===== src/rtl/acondicionador_entradas_pkg.sv =====
// Shared constants for the input-conditioning stage: channel map, default
// timing parameters and the debounce FSM state encoding.
package acondicionador_entradas_pkg;

  localparam int unsigned CH_SENSOR_A = 0;
  localparam int unsigned CH_SENSOR_B = 1;
  localparam int unsigned CH_PASO_A   = 2;
  localparam int unsigned CH_PASO_B   = 3;
  localparam int unsigned NUM_CH      = 4;

  localparam int unsigned SAMPLE_DIV_DEF = 50000;
  localparam int unsigned STABLE_N_DEF   = 10;

  localparam logic [0:0] ST_STABLE   = 1'b0;
  localparam logic [0:0] ST_CHANGING = 1'b1;

endpackage


===== src/rtl/acondicionador_entradas_debounce_canal.sv =====
// One conditioning channel: two-flop synchroniser followed by a tick-driven
// debounce FSM. rise_c flags the edge at which the debounced level goes 0->1.
module debounce_canal
  import acondicionador_entradas_pkg::*;
#(
  parameter int unsigned STABLE_N = STABLE_N_DEF
) (
  input  logic clk,
  input  logic rst,
  input  logic raw,
  input  logic sample_tick,
  output logic level,
  output logic rise_c
);

  localparam int unsigned CW = (STABLE_N > 1) ? $clog2(STABLE_N) : 1;

  logic          sync1;
  logic          sync2;
  logic [0:0]    state;
  logic [0:0]    state_nx;
  logic [CW-1:0] cnt;
  logic [CW-1:0] cnt_nx;
  logic          level_nx;

  // Metastability guard on the raw switch
  always_ff @(posedge clk or posedge rst) begin
    if (rst) begin
      sync1 <= 1'b0;
      sync2 <= 1'b0;
    end else begin
      sync1 <= raw;
      sync2 <= sync1;
    end
  end

  always_ff @(posedge clk or posedge rst) begin
    if (rst) begin
      state <= ST_STABLE;
      cnt   <= '0;
      level <= 1'b0;
    end else begin
      state <= state_nx;
      cnt   <= cnt_nx;
      level <= level_nx;
    end
  end

  // Level only flips after STABLE_N consecutive ticks that disagree with it
  always_comb begin
    state_nx = state;
    cnt_nx   = cnt;
    level_nx = level;
    if (sample_tick) begin
      case (state)
        ST_STABLE: begin
          if (sync2 != level) begin
            state_nx = ST_CHANGING;
            cnt_nx   = CW'(1);
          end
        end
        ST_CHANGING: begin
          if (sync2 == level) begin
            state_nx = ST_STABLE;
            cnt_nx   = '0;
          end else if (cnt == CW'(STABLE_N - 1)) begin
            level_nx = ~level;
            state_nx = ST_STABLE;
            cnt_nx   = '0;
          end else begin
            cnt_nx = cnt + CW'(1);
          end
        end
      endcase
    end
  end

  assign rise_c = level_nx & ~level;

endmodule


===== src/rtl/acondicionador_entradas.sv =====
// Conditions the four traffic-light switches: shared sample prescaler, four
// debounce channels, and sticky crossing requests cleared by controller acks.
module acondicionador_entradas
  import acondicionador_entradas_pkg::*;
#(
  parameter int unsigned SAMPLE_DIV = SAMPLE_DIV_DEF,
  parameter int unsigned STABLE_N   = STABLE_N_DEF
) (
  input  logic clk,
  input  logic rst,
  input  logic sensor_a_in,
  input  logic sensor_b_in,
  input  logic paso_a_in,
  input  logic paso_b_in,
  input  logic paso_a_ack,
  input  logic paso_b_ack,
  output logic sensor_a,
  output logic sensor_b,
  output logic paso_a_req,
  output logic paso_b_req
);

  localparam int unsigned PW = (SAMPLE_DIV > 1) ? $clog2(SAMPLE_DIV) : 1;

  logic [PW-1:0]     pre;
  logic              tick_c;
  logic [NUM_CH-1:0] raw_in;
  logic [NUM_CH-1:0] level;
  logic [NUM_CH-1:0] rise_c;
  logic              unused_rise;

  assign tick_c = (pre == PW'(SAMPLE_DIV - 1));

  // Free-running sample prescaler shared by every channel
  always_ff @(posedge clk or posedge rst) begin
    if (rst) begin
      pre <= '0;
    end else if (tick_c) begin
      pre <= '0;
    end else begin
      pre <= pre + PW'(1);
    end
  end

  assign raw_in[CH_SENSOR_A] = sensor_a_in;
  assign raw_in[CH_SENSOR_B] = sensor_b_in;
  assign raw_in[CH_PASO_A]   = paso_a_in;
  assign raw_in[CH_PASO_B]   = paso_b_in;

  for (genvar g = 0; g < NUM_CH; g++) begin : g_canal
    debounce_canal #(
      .STABLE_N (STABLE_N)
    ) u_canal (
      .clk         (clk),
      .rst         (rst),
      .raw         (raw_in[g]),
      .sample_tick (tick_c),
      .level       (level[g]),
      .rise_c      (rise_c[g])
    );
  end

  assign sensor_a    = level[CH_SENSOR_A];
  assign sensor_b    = level[CH_SENSOR_B];
  assign unused_rise = rise_c[CH_SENSOR_A] | rise_c[CH_SENSOR_B];

  // A fresh press beats a coincident ack so no request is ever dropped
  always_ff @(posedge clk or posedge rst) begin
    if (rst) begin
      paso_a_req <= 1'b0;
      paso_b_req <= 1'b0;
    end else begin
      if (rise_c[CH_PASO_A]) begin
        paso_a_req <= 1'b1;
      end else if (paso_a_ack) begin
        paso_a_req <= 1'b0;
      end
      if (rise_c[CH_PASO_B]) begin
        paso_b_req <= 1'b1;
      end else if (paso_b_ack) begin
        paso_b_req <= 1'b0;
      end
    end
  end

endmodule


===== config.mk =====
export PLATFORM = asap7
export DESIGN_NAME = acondicionador_entradas
export DESIGN_NICKNAME = d
export VERILOG_FILES = /design/src/rtl/acondicionador_entradas_pkg.sv /design/src/rtl/acondicionador_entradas_debounce_canal.sv /design/src/rtl/acondicionador_entradas.sv
export SDC_FILE = /design/constraint.sdc
export NUM_CORES = 1
export LEC_CHECK = 0
export ABC_CLOCK_PERIOD_IN_PS = 290
export BUFFER_PORTS_ARGS = -buffer_cell BUFx2_ASAP7_75t_R
export CORE_ASPECT_RATIO = 0.6
export CORE_UTILIZATION = 61
export CORNER = BC
export CTS_BUF_LIST = BUFx16f_ASAP7_75t_R
export DETAILED_ROUTE_END_ITERATION = 8
export GPL_ROUTABILITY_DRIVEN = 0
export HOLD_SLACK_MARGIN = 3.0
export PLACE_DENSITY_LB_ADDON = 0.25
export SETUP_SLACK_MARGIN = 30.0
export SYNTH_ARGS = -nofsm -noshare
export SYNTH_HDL_FRONTEND = slang
export SYNTH_SLANG_ARGS = --single-unit

===== constraint.sdc =====
# times in ps, capacitances in fF
create_clock -name clk -period 290 [get_ports clk]
set_input_delay 29 -clock clk [delete_from_list [all_inputs] [get_ports clk]]
set_output_delay 29 -clock clk [all_outputs]
set_load 0.5 [all_outputs]

## After elaboration in Yosys (flattened, before gate mapping)

Index checks and enable logic that the tools add are counted.

- Memories kept: 0
- Bits in latches: 0
- Logic and storage cells: 110
- Output and inout port bits: 4
- ROM bits: 0
- Input port bits: 8
- Flip-flop bits (word level): 50
- Memory bits (writable): 0

- Reduce and logical (&&, ||, !) cells: 8
- Bitwise operators: 12
- Div/mod/pow operators: 0
- Shift-type cells: 0
- Multipliers: 0
- Multiplexer cells: 45
- Magnitude comparators: 0
- Eq/ne operators: 17
- $add $sub $neg: 5

Operator list:

| cell | count |
|---|---|
| two-way mux 4 bit | 12 |
| one-hot mux 4 bit (2 select lines) | 4 |
| two-way mux 1 bit | 24 |
| adder 16 x 1 -> 16 bit (second input constant) | 1 |
| adder 4 x 1 -> 4 bit (second input constant) | 4 |
| equality test 16 bit (second input constant) | 1 |
| equality test 4 bit (second input constant) | 4 |
| two-way mux 16 bit | 1 |
| inverter 1 bit | 10 |
| inequality test 2 x 1 -> 1 bit (second input constant) | 4 |
| one-hot mux 1 bit (2 select lines) | 4 |
| AND reduction 2 bit | 4 |
| AND reduction 4 bit | 2 |
| equality test 1 bit | 4 |
| inequality test 1 bit | 4 |
| nonzero test 2 bit | 2 |
| AND 1 bit | 2 |

## Logic depth before layout (Yosys ltp)

Gate-level depths: netlist (run 1).

- Depth after elaboration: 7
- Mapped depth: 8
- Mapped depth without buffers: 5

## Cells and area by module

A second synthesis (run 1) with hierarchy kept.

- Cells, all modules: 248
- Area, all modules: 37.048 sq um

By module, submodules not included:

| module | times used | sequential area each (sq um) | cells each | area an instance (sq um) |
|---|---|---|---|---|
| debounce_canal | 4 | 3.033 | 43 | 6.182 |
| acondicionador_entradas | 1 | 6.823 | 76 | 12.320 |

## Worst setup path before layout (run 1)

OpenSTA, ideal clock, no wires.

- Path kind: register to register
- Start point: register pre[0]
- End point: register pre[14]
- Cell stages (with the launch flop): 6
- Library setup time: 14.6 ps
- Setup slack: 70.7 ps
- Required time: 275.4 ps
- Clock period less this slack: 219.3 ps
- Arrival time: 204.6 ps
- Path buffers: 0
- Path through: DFFASRHQNx1 > OR4x2 > OR4x1 > OR4x1 > XOR2x2 > AND2x2

- Word-level cells in the longest chain between the ends: 2
- Elaborated cells on any way between the ends: 3
- Those cells by class: 1 x add/sub; 1 x eq/ne; 1 x mux

RTL lines:

| what | line | RTL |
|---|---|---|
| from (decl) | acondicionador_entradas.sv:25 | `logic [PW-1:0] pre;` |
| from (signal assigned) | acondicionador_entradas.sv:41 | `pre <= pre + PW'(1);` |
| adder 16 x 1 -> 16 bit / equality test 16 bit (equally long branches) | acondicionador_entradas.sv:41, acondicionador_entradas.sv:32 |  |
| two-way mux 16 bit * | acondicionador_entradas.sv:38 | `end else if (tick_c) begin` |

Every way passes the cells marked *; elsewhere a longest branch is shown, timed or not.
A chain may end at the register's enable or synchronous reset.

## Worst setup path after layout (run 1)

- Start point: register pre[5]
- End point: register paso_b_req

- Word-level cells in the longest chain between the ends: 4
- Elaborated cells on any way between the ends: 5
- Those cells by class: 1 x eq/ne; 2 x mux; 1 x bitwise; 1 x reduce/logical

RTL lines:

| what | line | RTL |
|---|---|---|
| equality test 16 bit * | acondicionador_entradas.sv:32 | `assign tick_c = (pre == PW'(SAMPLE_DIV - 1));` |
| two-way mux 1 bit * | acondicionador_entradas_debounce_canal.sv:54 | `if (sample_tick) begin` |
| AND 1 bit * | acondicionador_entradas_debounce_canal.sv:78 | `assign rise_c = level_nx & ~level;` |
| two-way mux 1 bit / nonzero test 2 bit (equally long branches) | n/a |  |
| to (signal assigned) | acondicionador_entradas.sv:71 | `paso_b_req <= 1'b0;` |
| to (signal assigned) | acondicionador_entradas.sv:79 | `paso_b_req <= 1'b1;` |
| to (signal assigned) | acondicionador_entradas.sv:81 | `paso_b_req <= 1'b0;` |
| to (decl) | acondicionador_entradas.sv:20 | `output logic paso_b_req` |

Marked as above.

==> implementation parameters, run 1 <==
Parameter                              Value

Detailed routing
  DR vias/cell    6.93
  DR pass1 iterations    3
  Iteration-0 DRC count of the detailed router    69
  Post-detailed-route count of antenna-violating nets    0
  WL/cell    1.61 µm
  Remaining routing DRC violations    0
  Number of vias in the routed layout    2521
  Final routed wirelength across all metal layers    587 µm

Critical path
  Number of buffer and inverter instances along the worst setup path    2
  Flop-to-flop setup slack    51 ps
  Cell breakdown of the critical path    INVx1 -> OR4x1 -> OR3x1 -> BUFx6f -> OR4x1 -> OAI21x1
  Cell with the biggest individual delay on the critical path    DFFASRHQNx1_ASAP7_75t_R
  Required time of the worst setup path    307 ps
  Data arrival time of the critical path    256 ps
  Crit path capture type    register
  Most repeated library cell on the critical path    OR4x1_ASAP7_75t_R
  Cell class contributing the biggest share of worst-path delay    simple AND/OR/NAND/NOR gates
  Maximum cell stage delay along the critical path    49 ps
  CP startpoint kind    register
  Start-to-end type of the worst setup path    reg2reg
  Crit-path max FO    20

Worst hold path
  Class of the tightest hold or removal check    in2reg

Timing
  Setup repair after global routing missed its margin    false
  Worst slew margin relative to its limit    65.9%
  Tightest Pin Transition    109 ps
  Final Setup Violations    0
  Largest clock skew in the final design    2.54 ps
  Crit share post-route    82.4%
  Number of pins with negative max-slew slack in the final report    0
  Hold violation count in the final report    0
  Max Clock Freq    4190 MHz
  Post-layout min period    239 ps
  Fin Hold WS    7.47 ps
  Setup total negative slack    0 ps
  Crit path setup slack, layout    51.1 ps

Floorplanning
  Starting density of the core    63.2%
  Width of the die    12.2 µm
  Area enclosed by the die boundary    99.2 µm²
  Row Count    22
  Die span in y    8.13 µm
  Number of placed I/O pins    12
  Placeable core area    60.3 µm²

Clock tree
  TritonCTS clock tree    built
  H-tree Lvls    2
  Clk sinks    50
  Insertion delay of the later-clocked pin in the worst-skew pair    32 ps
  TritonCTS Buffers    5
  Count of buffers added by post-CTS timing repair for setup    0
  Worst-path clk slew    10 ps
  Clock Root Buffer    BUFx16f_ASAP7_75t_R
  CTS Buffer Depth    2

Cells and area
  Commonest non-fill, non-tap cells in the layout    DFFASRHQNx1_ASAP7_75t_R, TIEHIx1_ASAP7_75t_R, INVx1_ASAP7_75t_R, BUFx2_ASAP7_75t_R, OR3x1_ASAP7_75t_R
  Ant diodes    0
  Area taken by flip-flops and latches    19.0 µm²
  Area growth from synthesis to layout    15.3%
  Total number of nets in the final design    327
  Multi-input logic area    16.5 µm²
  Fill cells    298
  Post-route core utilization    72.9%
  Share of layout cells above drive strength 1    21.6%

Job
  Max-cap violations    0

Synth
  Netlist area before placement    38.1 µm²
  Sequential share of the synthesized area    49.7%
  Mean instance size in the synthesized netlist    0.151 µm²
  Flop and latch count out of synthesis    50
  Number of synthesis warnings    1
  Number of distinct library cells after synthesis    28
  Cell count after synthesis    252

Pwr
  Worst-case vdd ir drop    6.18 mV
  Overall power of the completed layout    0.000439 W
  Static leakage    20.5 nW
  Total power per unit cell area    9990 mW/mm²

Global routing
  Total track usage    7.51%
  Global-route congestion overflow total    0
  Global-route wire length before repair    969 µm
  Via count of the first global-routing pass    2140
  Pin count of the biggest net entering global routing    51

Place
  Count of port buffers added during placement    11
  DP HPWL    425 µm
  Worst setup slack before clock tree synthesis    55.3 ps

Run status
  Result of the run    finished, final reports clean
[through the flow]
step	instance area [µm²]	instances
finish	44.0	364
CTS	43.9	363
global route	44.0	364
global placement	41.8	350
floorplan	40.3	301
detailed placement	41.8	350
[synthesized netlist by cell type]
cell type / instances / share of area [%]
AND4x1_ASAP7_75t_R: 2 / 0.54
OR4x2_ASAP7_75t_R: 1 / 0.31
XOR2x2_ASAP7_75t_R: 6 / 2.5
INVx1_ASAP7_75t_R: 38 / 4.4
OA21x2_ASAP7_75t_R: 13 / 3.5
OR3x1_ASAP7_75t_R: 16 / 3.7
XNOR2x2_ASAP7_75t_R: 9 / 3.8
NOR3x1_ASAP7_75t_R: 2 / 0.84
BUFx2_ASAP7_75t_R: 6 / 1.1
BUFx12f_ASAP7_75t_R: 1 / 0.69
TIEHIx1_ASAP7_75t_R: 1 / 0.11
OR4x1_ASAP7_75t_R: 14 / 3.7
OR2x2_ASAP7_75t_R: 5 / 1.1
NOR2x1_ASAP7_75t_R: 11 / 2.5
BUFx6f_ASAP7_75t_R: 1 / 0.38
AO21x2_ASAP7_75t_R: 1 / 0.27
AO21x1_ASAP7_75t_R: 11 / 2.5
DFFASRHQNx1_ASAP7_75t_R: 50 / 50
OR5x1_ASAP7_75t_R: 12 / 3.7
OAI21x1_ASAP7_75t_R: 12 / 3.7
BUFx3_ASAP7_75t_R: 2 / 0.46
AOI21x1_ASAP7_75t_R: 11 / 3.4
OAI22x1_ASAP7_75t_R: 4 / 1.5
AND3x1_ASAP7_75t_R: 11 / 2.5
OA211x2_ASAP7_75t_R: 1 / 0.31
AND2x2_ASAP7_75t_R: 6 / 1.4
AOI211x1_ASAP7_75t_R: 1 / 0.46
NAND2x1_ASAP7_75t_R: 4 / 0.92
[cells by family (layout without fill, tap and decap cells)]
| logic type | count (synthesis) | in the layout | share of synthesized area, % |
|---|---|---|---|
| compound gates | 54 | 54 | 15.6 |
| other cells | 1 | 50 | 0.115 |
| simple gates | 84 | 84 | 21.3 |
| buf+inv | 48 | 67 | 7.03 |
| xor+xnor | 15 | 15 | 6.31 |
| flops | 50 | 50 | 49.7 |
[layer usage]
layer | vias up | GRT usage (%) | routed length (µm)
M2 | 1421 | 19.7 | 245
M3 | 141 | 13.4 | 278
M4 | 10 | 2.17 | 54
M1 | 949 | - | -
M7 | - | 0 | 0
M6 | 0 | 0 | 0
M5 | 0 | 1.70 | 8
[report_power, final]
| group | total, W | leakage (nW) | switching (W) | internal, W |
|---|---|---|---|---|
| Sequential | 0.000160 | 5.23 | 0.00000138 | 0.000159 |
| Combinational | 0.0000227 | 13.5 | 0.0000161 | 0.00000653 |
| Clock | 0.000257 | 1.71 | 0.0000963 | 0.000160 |
| Total | 0.000439 | 20.5 | 0.000114 | 0.000325 |
[worst paths after layout]
kind | to | start | depth (start not counted)
max reg2reg | paso_b_req$_DFFE_PP0P_ | pre[5]$_DFF_PP0_ | 6
min reg2reg | g_canal[0].u_canal.sync2$_DFF_PP0_ | g_canal[0].u_canal.sync1$_DFF_PP0_ | 1
max | paso_b_req$_DFFE_PP0P_ | pre[5]$_DFF_PP0_ | 6
min | g_canal[2].u_canal.sync1$_DFF_PP0_ | paso_a_in | 2
max in group asynchronous | g_canal[3].u_canal.level$_DFF_PP0_ | rst | 3
min in group asynchronous | pre[6]$_DFF_PP0_ | rst | 3
[cell type report]
cell class                      count  share of cell area (%)
Clock buffer                        5                    3.65
Clock inverter                      3                   0.365
Inverter                           38                    3.78
Multi-Input combinational cell    153                    37.4
Sequential cell                    50                    43.1
Tap cell                           44                    2.92
Tie cell                           50                    4.98
Timing Repair Buffer               21                    3.75
[timing repair]
item	4_1_cts	5_1_grt
endpoints found under the setup margin	0	0
gates resized for setup	0	0
hold buffers	5	1
hold endpoints to repair	5	1
[registers in the layout, indices dropped and copies added, names as in the netlist]
name / count
g_canal.u_canal.cnt: 16
g_canal.u_canal.level: 4
g_canal.u_canal.state: 4
g_canal.u_canal.sync1: 4
g_canal.u_canal.sync2: 4
paso_a_req: 1
paso_b_req: 1
pre: 16
(Power assumes the default switching activity.)
==> run 2: changes to the inputs <==
--- a/config.mk
+++ b/config.mk
@@ -5,7 +5,7 @@
 export SDC_FILE = /design/constraint.sdc
 export NUM_CORES = 1
 export LEC_CHECK = 0
-export ABC_CLOCK_PERIOD_IN_PS = 290
+export ABC_CLOCK_PERIOD_IN_PS = 250
 export BUFFER_PORTS_ARGS = -buffer_cell BUFx2_ASAP7_75t_R
 export CORE_ASPECT_RATIO = 0.6
 export CORE_UTILIZATION = 61
==> constraint.sdc (replaced) <==
# times in ps, capacitances in fF
create_clock -name clk -period 250 [get_ports clk]
set_input_delay 25 -clock clk [delete_from_list [all_inputs] [get_ports clk]]
set_output_delay 25 -clock clk [all_outputs]
set_load 0.5 [all_outputs]
==> run 2 against run 1 <==
Sequential share of layout area shrank 0.79 points. Worst hold slack worse by 4.5 ps. Clock skew up 0.54 ps. Combinational power rose by 15%. Maximum frequency rose by 8.8%. Cell count increased by 2.5%. Critical path depth stayed put. Clock power up 15%. Critical endpoint is now g_canal[0].u_canal.cnt[3]$_DFFE_PP0P_. Highest routed layer unchanged.
==> implementation parameters, run 2 (synthesis gave the netlist of run 1 again) <==
Parameter                              Value

Global routing
  Total track usage    7.51% (about the same)
  Pin count of the biggest net entering global routing    51 (unchanged)
  Global-route wire length before repair    994 µm (+2.6%)
  Global-route congestion overflow total    0 (unchanged)
  Via count of the first global-routing pass    2239 (+4.6%)

Cells and area
  Post-route cell area    44.8 µm² (+1.9%)
  Post-route core utilization    74.3% (+1.4 points)
  Area growth from synthesis to layout    17.4%
  Commonest non-fill, non-tap cells in the layout    DFFASRHQNx1_ASAP7_75t_R, TIEHIx1_ASAP7_75t_R, INVx1_ASAP7_75t_R, BUFx2_ASAP7_75t_R, OR3x1_ASAP7_75t_R
  Total number of nets in the final design    336 (+2.8%)
  Top Registers    g_canal.u_canal.cnt (16), pre (16)
  Share of layout cells above drive strength 1    24.0% (+2.4 points)
  Ant diodes    0 (unchanged)
  Fill cells    303 (+1.7%)

Critical path
  Crit path capture type    register
  Maximum cell stage delay along the critical path    50 ps (about the same)
  Number of buffer and inverter instances along the worst setup path    2 (unchanged)
  CP startpoint kind    register
  Cell class contributing the biggest share of worst-path delay    simple AND/OR/NAND/NOR gates
  Crit-path max FO    21 (+5.0%)
  Required time of the worst setup path    268 ps (-39 ps)
  Cell with the biggest individual delay on the critical path    DFFASRHQNx1_ASAP7_75t_R
  Start-to-end type of the worst setup path    reg2reg
  Data arrival time of the critical path    237 ps (-19 ps)
  Cell breakdown of the critical path    OR4x2 -> BUFx6f -> OR3x1 -> BUFx4f -> OR5x1 -> OAI21x1

Worst hold path
  Class of the tightest hold or removal check    in2reg

Floorplanning
  Width of the die    12.2 µm (unchanged)
  Number of placed I/O pins    12 (unchanged)
  Placeable core area    60.3 µm² (unchanged)
  Die span in y    8.13 µm (unchanged)
  Starting density of the core    63.2% (unchanged)
  Row Count    22 (unchanged)
  Area enclosed by the die boundary    99.2 µm² (unchanged)

Detailed routing
  Remaining routing DRC violations    0 (unchanged)
  Final routed wirelength across all metal layers    601 µm (+2.4%)
  WL/cell    1.61 µm (about the same)
  Number of vias in the routed layout    2554 (+1.3%)
  Iteration-0 DRC count of the detailed router    61 (-12%)
  DR vias/cell    6.85 (-1.1%)
  DR pass1 iterations    2 (-1)
  Post-detailed-route count of antenna-violating nets    0 (unchanged)

Timing
  Largest clock skew in the final design    3.08 ps (+0.545 ps)
  Hold violation count in the final report    0 (unchanged)
  Tightest Pin Transition    115 ps (+6.20 ps)
  Crit share post-route    87.8% (+5.4 points)
  Number of pins with negative max-slew slack in the final report    0 (unchanged)
  Post-layout min period    220 ps (-19.4 ps)
  Fin Hold WS    2.99 ps (-4.48 ps)
  Setup repair after global routing missed its margin    true
  Max Clock Freq    4560 MHz (+8.8%)
  Setup total negative slack    0 ps (unchanged)
  Final Setup Violations    0 (unchanged)
  Worst slew margin relative to its limit    64.0% (-1.9 points)

Clock tree
  CTS Buffer Depth    2 (unchanged)
  Worst-path clk slew    11 ps (about the same)
  Insertion delay of the later-clocked pin in the worst-skew pair    33 ps (about the same)
  TritonCTS Buffers    5 (unchanged)
  TritonCTS clock tree    built
  H-tree Lvls    2 (unchanged)
  Clock Root Buffer    BUFx16f_ASAP7_75t_R
  Clk sinks    50 (unchanged)

Run status
  Result of the run    finished, final reports clean

Place
  Instance area at placement    42.0 µm² (+0.63%)
  DP HPWL    428 µm (+0.73%)
  Count of port buffers added during placement    11 (unchanged)

Pwr
  Worst-case vdd ir drop    6.92 mV (+12%)
  Static leakage    21.8 nW (+6.6%)
  Total power per unit cell area    11300 mW/mm² (+14%)

Job
  Max-cap violations    0 (unchanged)
==> run 2: cell types whose count changed in the layout (fill, tap and decap cells not counted) <==
cell                previous run  this run
BUFx3_ASAP7_75t_R              3        11
BUFx4f_ASAP7_75t_R             0         1
INVx1_ASAP7_75t_R             40        39
INVx2_ASAP7_75t_R              0         2
INVx3_ASAP7_75t_R              1         0
==> run 2: cell type report <==
class	instances	area, µm²	share of cell area, %
Clock buffer	5	1.60	3.58
Clock inverter	3	0.160	0.358
Inverter	38	1.66	3.71
Multi-Input combinational cell	153	16.5	36.8
Sequential cell	50	19.0	42.3
Tap cell	44	1.28	2.87
Tie cell	50	2.19	4.88
Timing Repair Buffer	30	2.46	5.50
==> run 2: what timing repair did <==
action                                  in CTS  in global routing
setup buffers                                1                  5
resized for setup                            1                  0
endpoints found under the setup margin       4                  8
hold endpoints to repair                     6                  0
cloned                                       0                  0
hold buffers                                 6                  0
pin swaps                                    0                  1
==> run 2: metal layers <==
layer | track usage (%) | up-vias | routed length, µm
M1 | - | 967 | -
M2 | 19.9 | 1411 | 245
M3 | 13.3 | 166 | 276
M4 | 2.46 | 10 | 73
M5 | 1.40 | 0 | 7
M6 | 0 | 0 | 0
M7 | 0 | - | 0
==> run 2: final timing paths <==
path | startpoint | end | slack (ps) | depth (start not counted)
worst max-delay path | pre[2]$_DFF_PP0_ | g_canal[0].u_canal.cnt[3]$_DFFE_PP0P_ | 30 | 6
worst min-delay path | sensor_a_in | g_canal[0].u_canal.sync1$_DFF_PP0_ | 3 | 2
max in group asynchronous | rst | g_canal[1].u_canal.cnt[2]$_DFFE_PP0P_ | 194 | 3
worst min register to register | g_canal[3].u_canal.sync1$_DFF_PP0_ | g_canal[3].u_canal.sync2$_DFF_PP0_ | 30 | 1
min in group asynchronous | rst | pre[6]$_DFF_PP0_ | 24 | 3
worst max register to register | pre[2]$_DFF_PP0_ | g_canal[0].u_canal.cnt[3]$_DFFE_PP0P_ | 30 | 6
==> run 2: power breakdown <==
group | internal [W] | switching (W) | total [W]
clock | 0.000186 | 0.000111 | 0.000296
combinational | 0.00000757 | 0.0000186 | 0.0000262
sequential | 0.000184 | 0.00000161 | 0.000185
==> run 2: stage by stage <==
step / instances / setup WS (ps) / power (W)
2_1_floorplan: 301 / 30.7 / 0.000208
3_3_place_gp: 353 / 27.8 / 0.000213
3_5_place_dp: 353 / 26.4 / 0.000213
4_1_cts: 368 / 30.3 / 0.000510
5_1_grt: 373 / 25.7 / 0.000521
6_report: 373 / 30.5 / 0.000508
==> run 3: changes to the inputs <==
--- a/config.mk
+++ b/config.mk
@@ -7,8 +7,10 @@
 export LEC_CHECK = 0
 export ABC_CLOCK_PERIOD_IN_PS = 250
 export BUFFER_PORTS_ARGS = -buffer_cell BUFx2_ASAP7_75t_R
+export CELL_PAD_IN_SITES_DETAIL_PLACEMENT = 2
+export CELL_PAD_IN_SITES_GLOBAL_PLACEMENT = 2
 export CORE_ASPECT_RATIO = 0.6
-export CORE_UTILIZATION = 61
+export CORE_UTILIZATION = 43
 export CORNER = BC
 export CTS_BUF_LIST = BUFx16f_ASAP7_75t_R
 export DETAILED_ROUTE_END_ITERATION = 8
==> run 3 against run 2 <==
Clock power is 4% higher. Critical endpoint unchanged. Cell count increased by 3.5%. Highest routed layer unchanged. Flip-flop and latch count unchanged. Worst setup slack gained 2.7 ps. Largest power group unchanged.
==> implementation parameters, run 3 (synthesis gave the netlist of run 1 again) <==
Parameter                              Value

Run status
  Result of the run    finished, final reports clean

Clock tree
  Worst-path clk slew    10 ps (about the same)
  Clock Root Buffer    BUFx16f_ASAP7_75t_R
  Clk sinks    50 (unchanged)
  CTS Buffer Depth    2 (unchanged)
  H-tree Lvls    2 (unchanged)
  TritonCTS clock tree    built
  Insertion delay of the later-clocked pin in the worst-skew pair    33 ps (about the same)
  TritonCTS Buffers    5 (unchanged)

Timing
  Crit path setup slack, layout    33.1 ps (+2.68 ps)
  Max Clock Freq    4610 MHz (+1.2%)
  Crit share post-route    86.7% (-1.1 points)
  Setup total negative slack    0 ps (unchanged)
  Worst slew margin relative to its limit    59.7% (-4.4 points)
  Setup repair after global routing missed its margin    true
  Largest clock skew in the final design    2.68 ps (-0.403 ps)
  Post-layout min period    217 ps (-2.68 ps)
  Hold violation count in the final report    0 (unchanged)
  Tightest Pin Transition    129 ps (+13.9 ps)
  Fin Hold WS    8.50 ps (+5.51 ps)
  Number of pins with negative max-slew slack in the final report    0 (unchanged)
  Final Setup Violations    0 (unchanged)

Critical path
  Maximum cell stage delay along the critical path    48 ps (-2 ps)
  Most repeated library cell on the critical path    OR5x1_ASAP7_75t_R
  Data arrival time of the critical path    235 ps (-2 ps)
  Crit-path max FO    12 (-43%)
  CP startpoint kind    register
  Instance count on the critical path    6 (unchanged)
  Cell breakdown of the critical path    OR2x2 -> OR5x1 -> OR3x2 -> BUFx6f -> OR5x1 -> OAI21x1
  Flop-to-flop setup slack    33 ps (+3 ps)
  Start-to-end type of the worst setup path    reg2reg
  Cell class contributing the biggest share of worst-path delay    simple AND/OR/NAND/NOR gates
  Cell with the biggest individual delay on the critical path    DFFASRHQNx1_ASAP7_75t_R
  Required time of the worst setup path    268 ps (about the same)
  Number of buffer and inverter instances along the worst setup path    1 (-1)
  Crit path capture type    register
  Register-to-Register Path Depth    6 (unchanged)

Cells and area
  Total number of nets in the final design    341 (+1.5%)
  Fill cells    556 (+83%)
  Area growth from synthesis to layout    19.6%
  Share of layout cells above drive strength 1    25.7% (+1.7 points)
  Top Registers    g_canal.u_canal.cnt (16), pre (16)
  Post-route cell area    45.6 µm² (+1.9%)
  Commonest non-fill, non-tap cells in the layout    DFFASRHQNx1_ASAP7_75t_R, TIEHIx1_ASAP7_75t_R, INVx1_ASAP7_75t_R, BUFx2_ASAP7_75t_R, OR3x1_ASAP7_75t_R
  Ant diodes    0 (unchanged)

Detailed routing
  Iteration-0 DRC count of the detailed router    75 (+23%)
  DR vias/cell    6.79 (-0.83%)
  Final routed wirelength across all metal layers    757 µm (+26%)
  Post-detailed-route count of antenna-violating nets    0 (unchanged)
  Number of vias in the routed layout    2621 (+2.6%)
  DR pass1 iterations    3 (+1)
  Remaining routing DRC violations    0 (unchanged)
  WL/cell    1.96 µm (+22%)

Global routing
  Global-route congestion overflow total    0 (unchanged)
  Global-route wire length before repair    1190 µm (+20%)
  Via count of the first global-routing pass    2498 (+12%)
  Pin count of the biggest net entering global routing    51 (unchanged)
  Total track usage    7.02% (-0.49 points)

Pwr
  Worst-case vdd ir drop    4.59 mV (-34%)
  Static leakage    22.4 nW (+2.7%)
  Overall power of the completed layout    0.000521 W (+2.6%)
  Total power per unit cell area    11400 mW/mm² (+0.69%)

Floorplanning
  Width of the die    14.2 µm (+16%)
  Area enclosed by the die boundary    132 µm² (+33%)
  Row Count    26 (+18%)
  Starting density of the core    44.9% (-18 points)
  Number of placed I/O pins    12 (unchanged)
  Placeable core area    84.9 µm² (+41%)
  Die span in y    9.30 µm (+14%)

Worst hold path
  Class of the tightest hold or removal check    in2reg
  WHS Path Cells    3 (+1)

Place
  Count of port buffers added during placement    11 (unchanged)
  DP HPWL    520 µm (+22%)
  Instance area at placement    42.2 µm² (+0.42%)
  Worst setup slack before clock tree synthesis    23.7 ps (-2.79 ps)

Job
  Max-cap violations    0 (unchanged)
-- run 3: metal layers --
layer  wire length (µm)  vias to the layer above  track usage, %  share of wire (%)
M7                    0                        -               0                  0
M6                    0                        0               0                  0
M5                    9                        0            1.32                1.2
M4                   50                        9            2.44                6.6
M3                  360                      106            12.7                 48
M2                  336                     1530            18.1                 44
M1                    -                      976               -                  -
-- run 3: worst min-delay path, stage by stage --
cell and delay [ps]:
BUFx2_ASAP7_75t_R 10, BUFx2_ASAP7_75t_R 12, OAI21x1_ASAP7_75t_R 6
-- run 3: final timing paths --
| path | from | to |
|---|---|---|
| max in group asynchronous | rst | paso_b_req$_DFFE_PP0P_ |
| min reg2reg | g_canal[2].u_canal.sync1$_DFF_PP0_ | g_canal[2].u_canal.sync2$_DFF_PP0_ |
| min | paso_a_ack | paso_a_req$_DFFE_PP0P_ |
| max | pre[8]$_DFF_PP0_ | g_canal[0].u_canal.cnt[3]$_DFFE_PP0P_ |
| max reg2reg | pre[8]$_DFF_PP0_ | g_canal[0].u_canal.cnt[3]$_DFFE_PP0P_ |
| min in group asynchronous | rst | g_canal[2].u_canal.sync1$_DFF_PP0_ |
-- run 3: repair_timing --
action                                  in CTS  in global routing
setup buffers                                2                  5
endpoints found under the hold margin        6                  0
endpoints found under the setup margin       5                  6
resized for setup                            4                  2
hold buffers                                10                  0
pin swaps                                    1                  1
-- run 3: layout make-up --
class | instances | area, µm² | share of cell area [%]
flip-flops and latches | 50 | 19.0 | 41.6
repair buffers | 35 | 2.87 | 6.30
inverters | 38 | 1.66 | 3.64
clock inverters | 3 | 0.204 | 0.448
clock buffers | 5 | 1.60 | 3.52
well taps | 52 | 1.52 | 3.32
tie cells | 50 | 2.19 | 4.80
multi-input cells | 153 | 16.6 | 36.4
-- run 3: report_power, final --
part	internal (W)	switching (W)
Combinational	0.00000861	0.0000194
Clock	0.000188	0.000120
Sequential	0.000184	0.00000166
Total	0.000380	0.000141
-- run 3: stage by stage --
step                      std cells  utilization [%]
after floorplan                 301                -
after detailed placement        361             49.7
after global routing            386             53.7
after CTS                       381             53.0
final                           386             53.7
after global placement          361             49.7
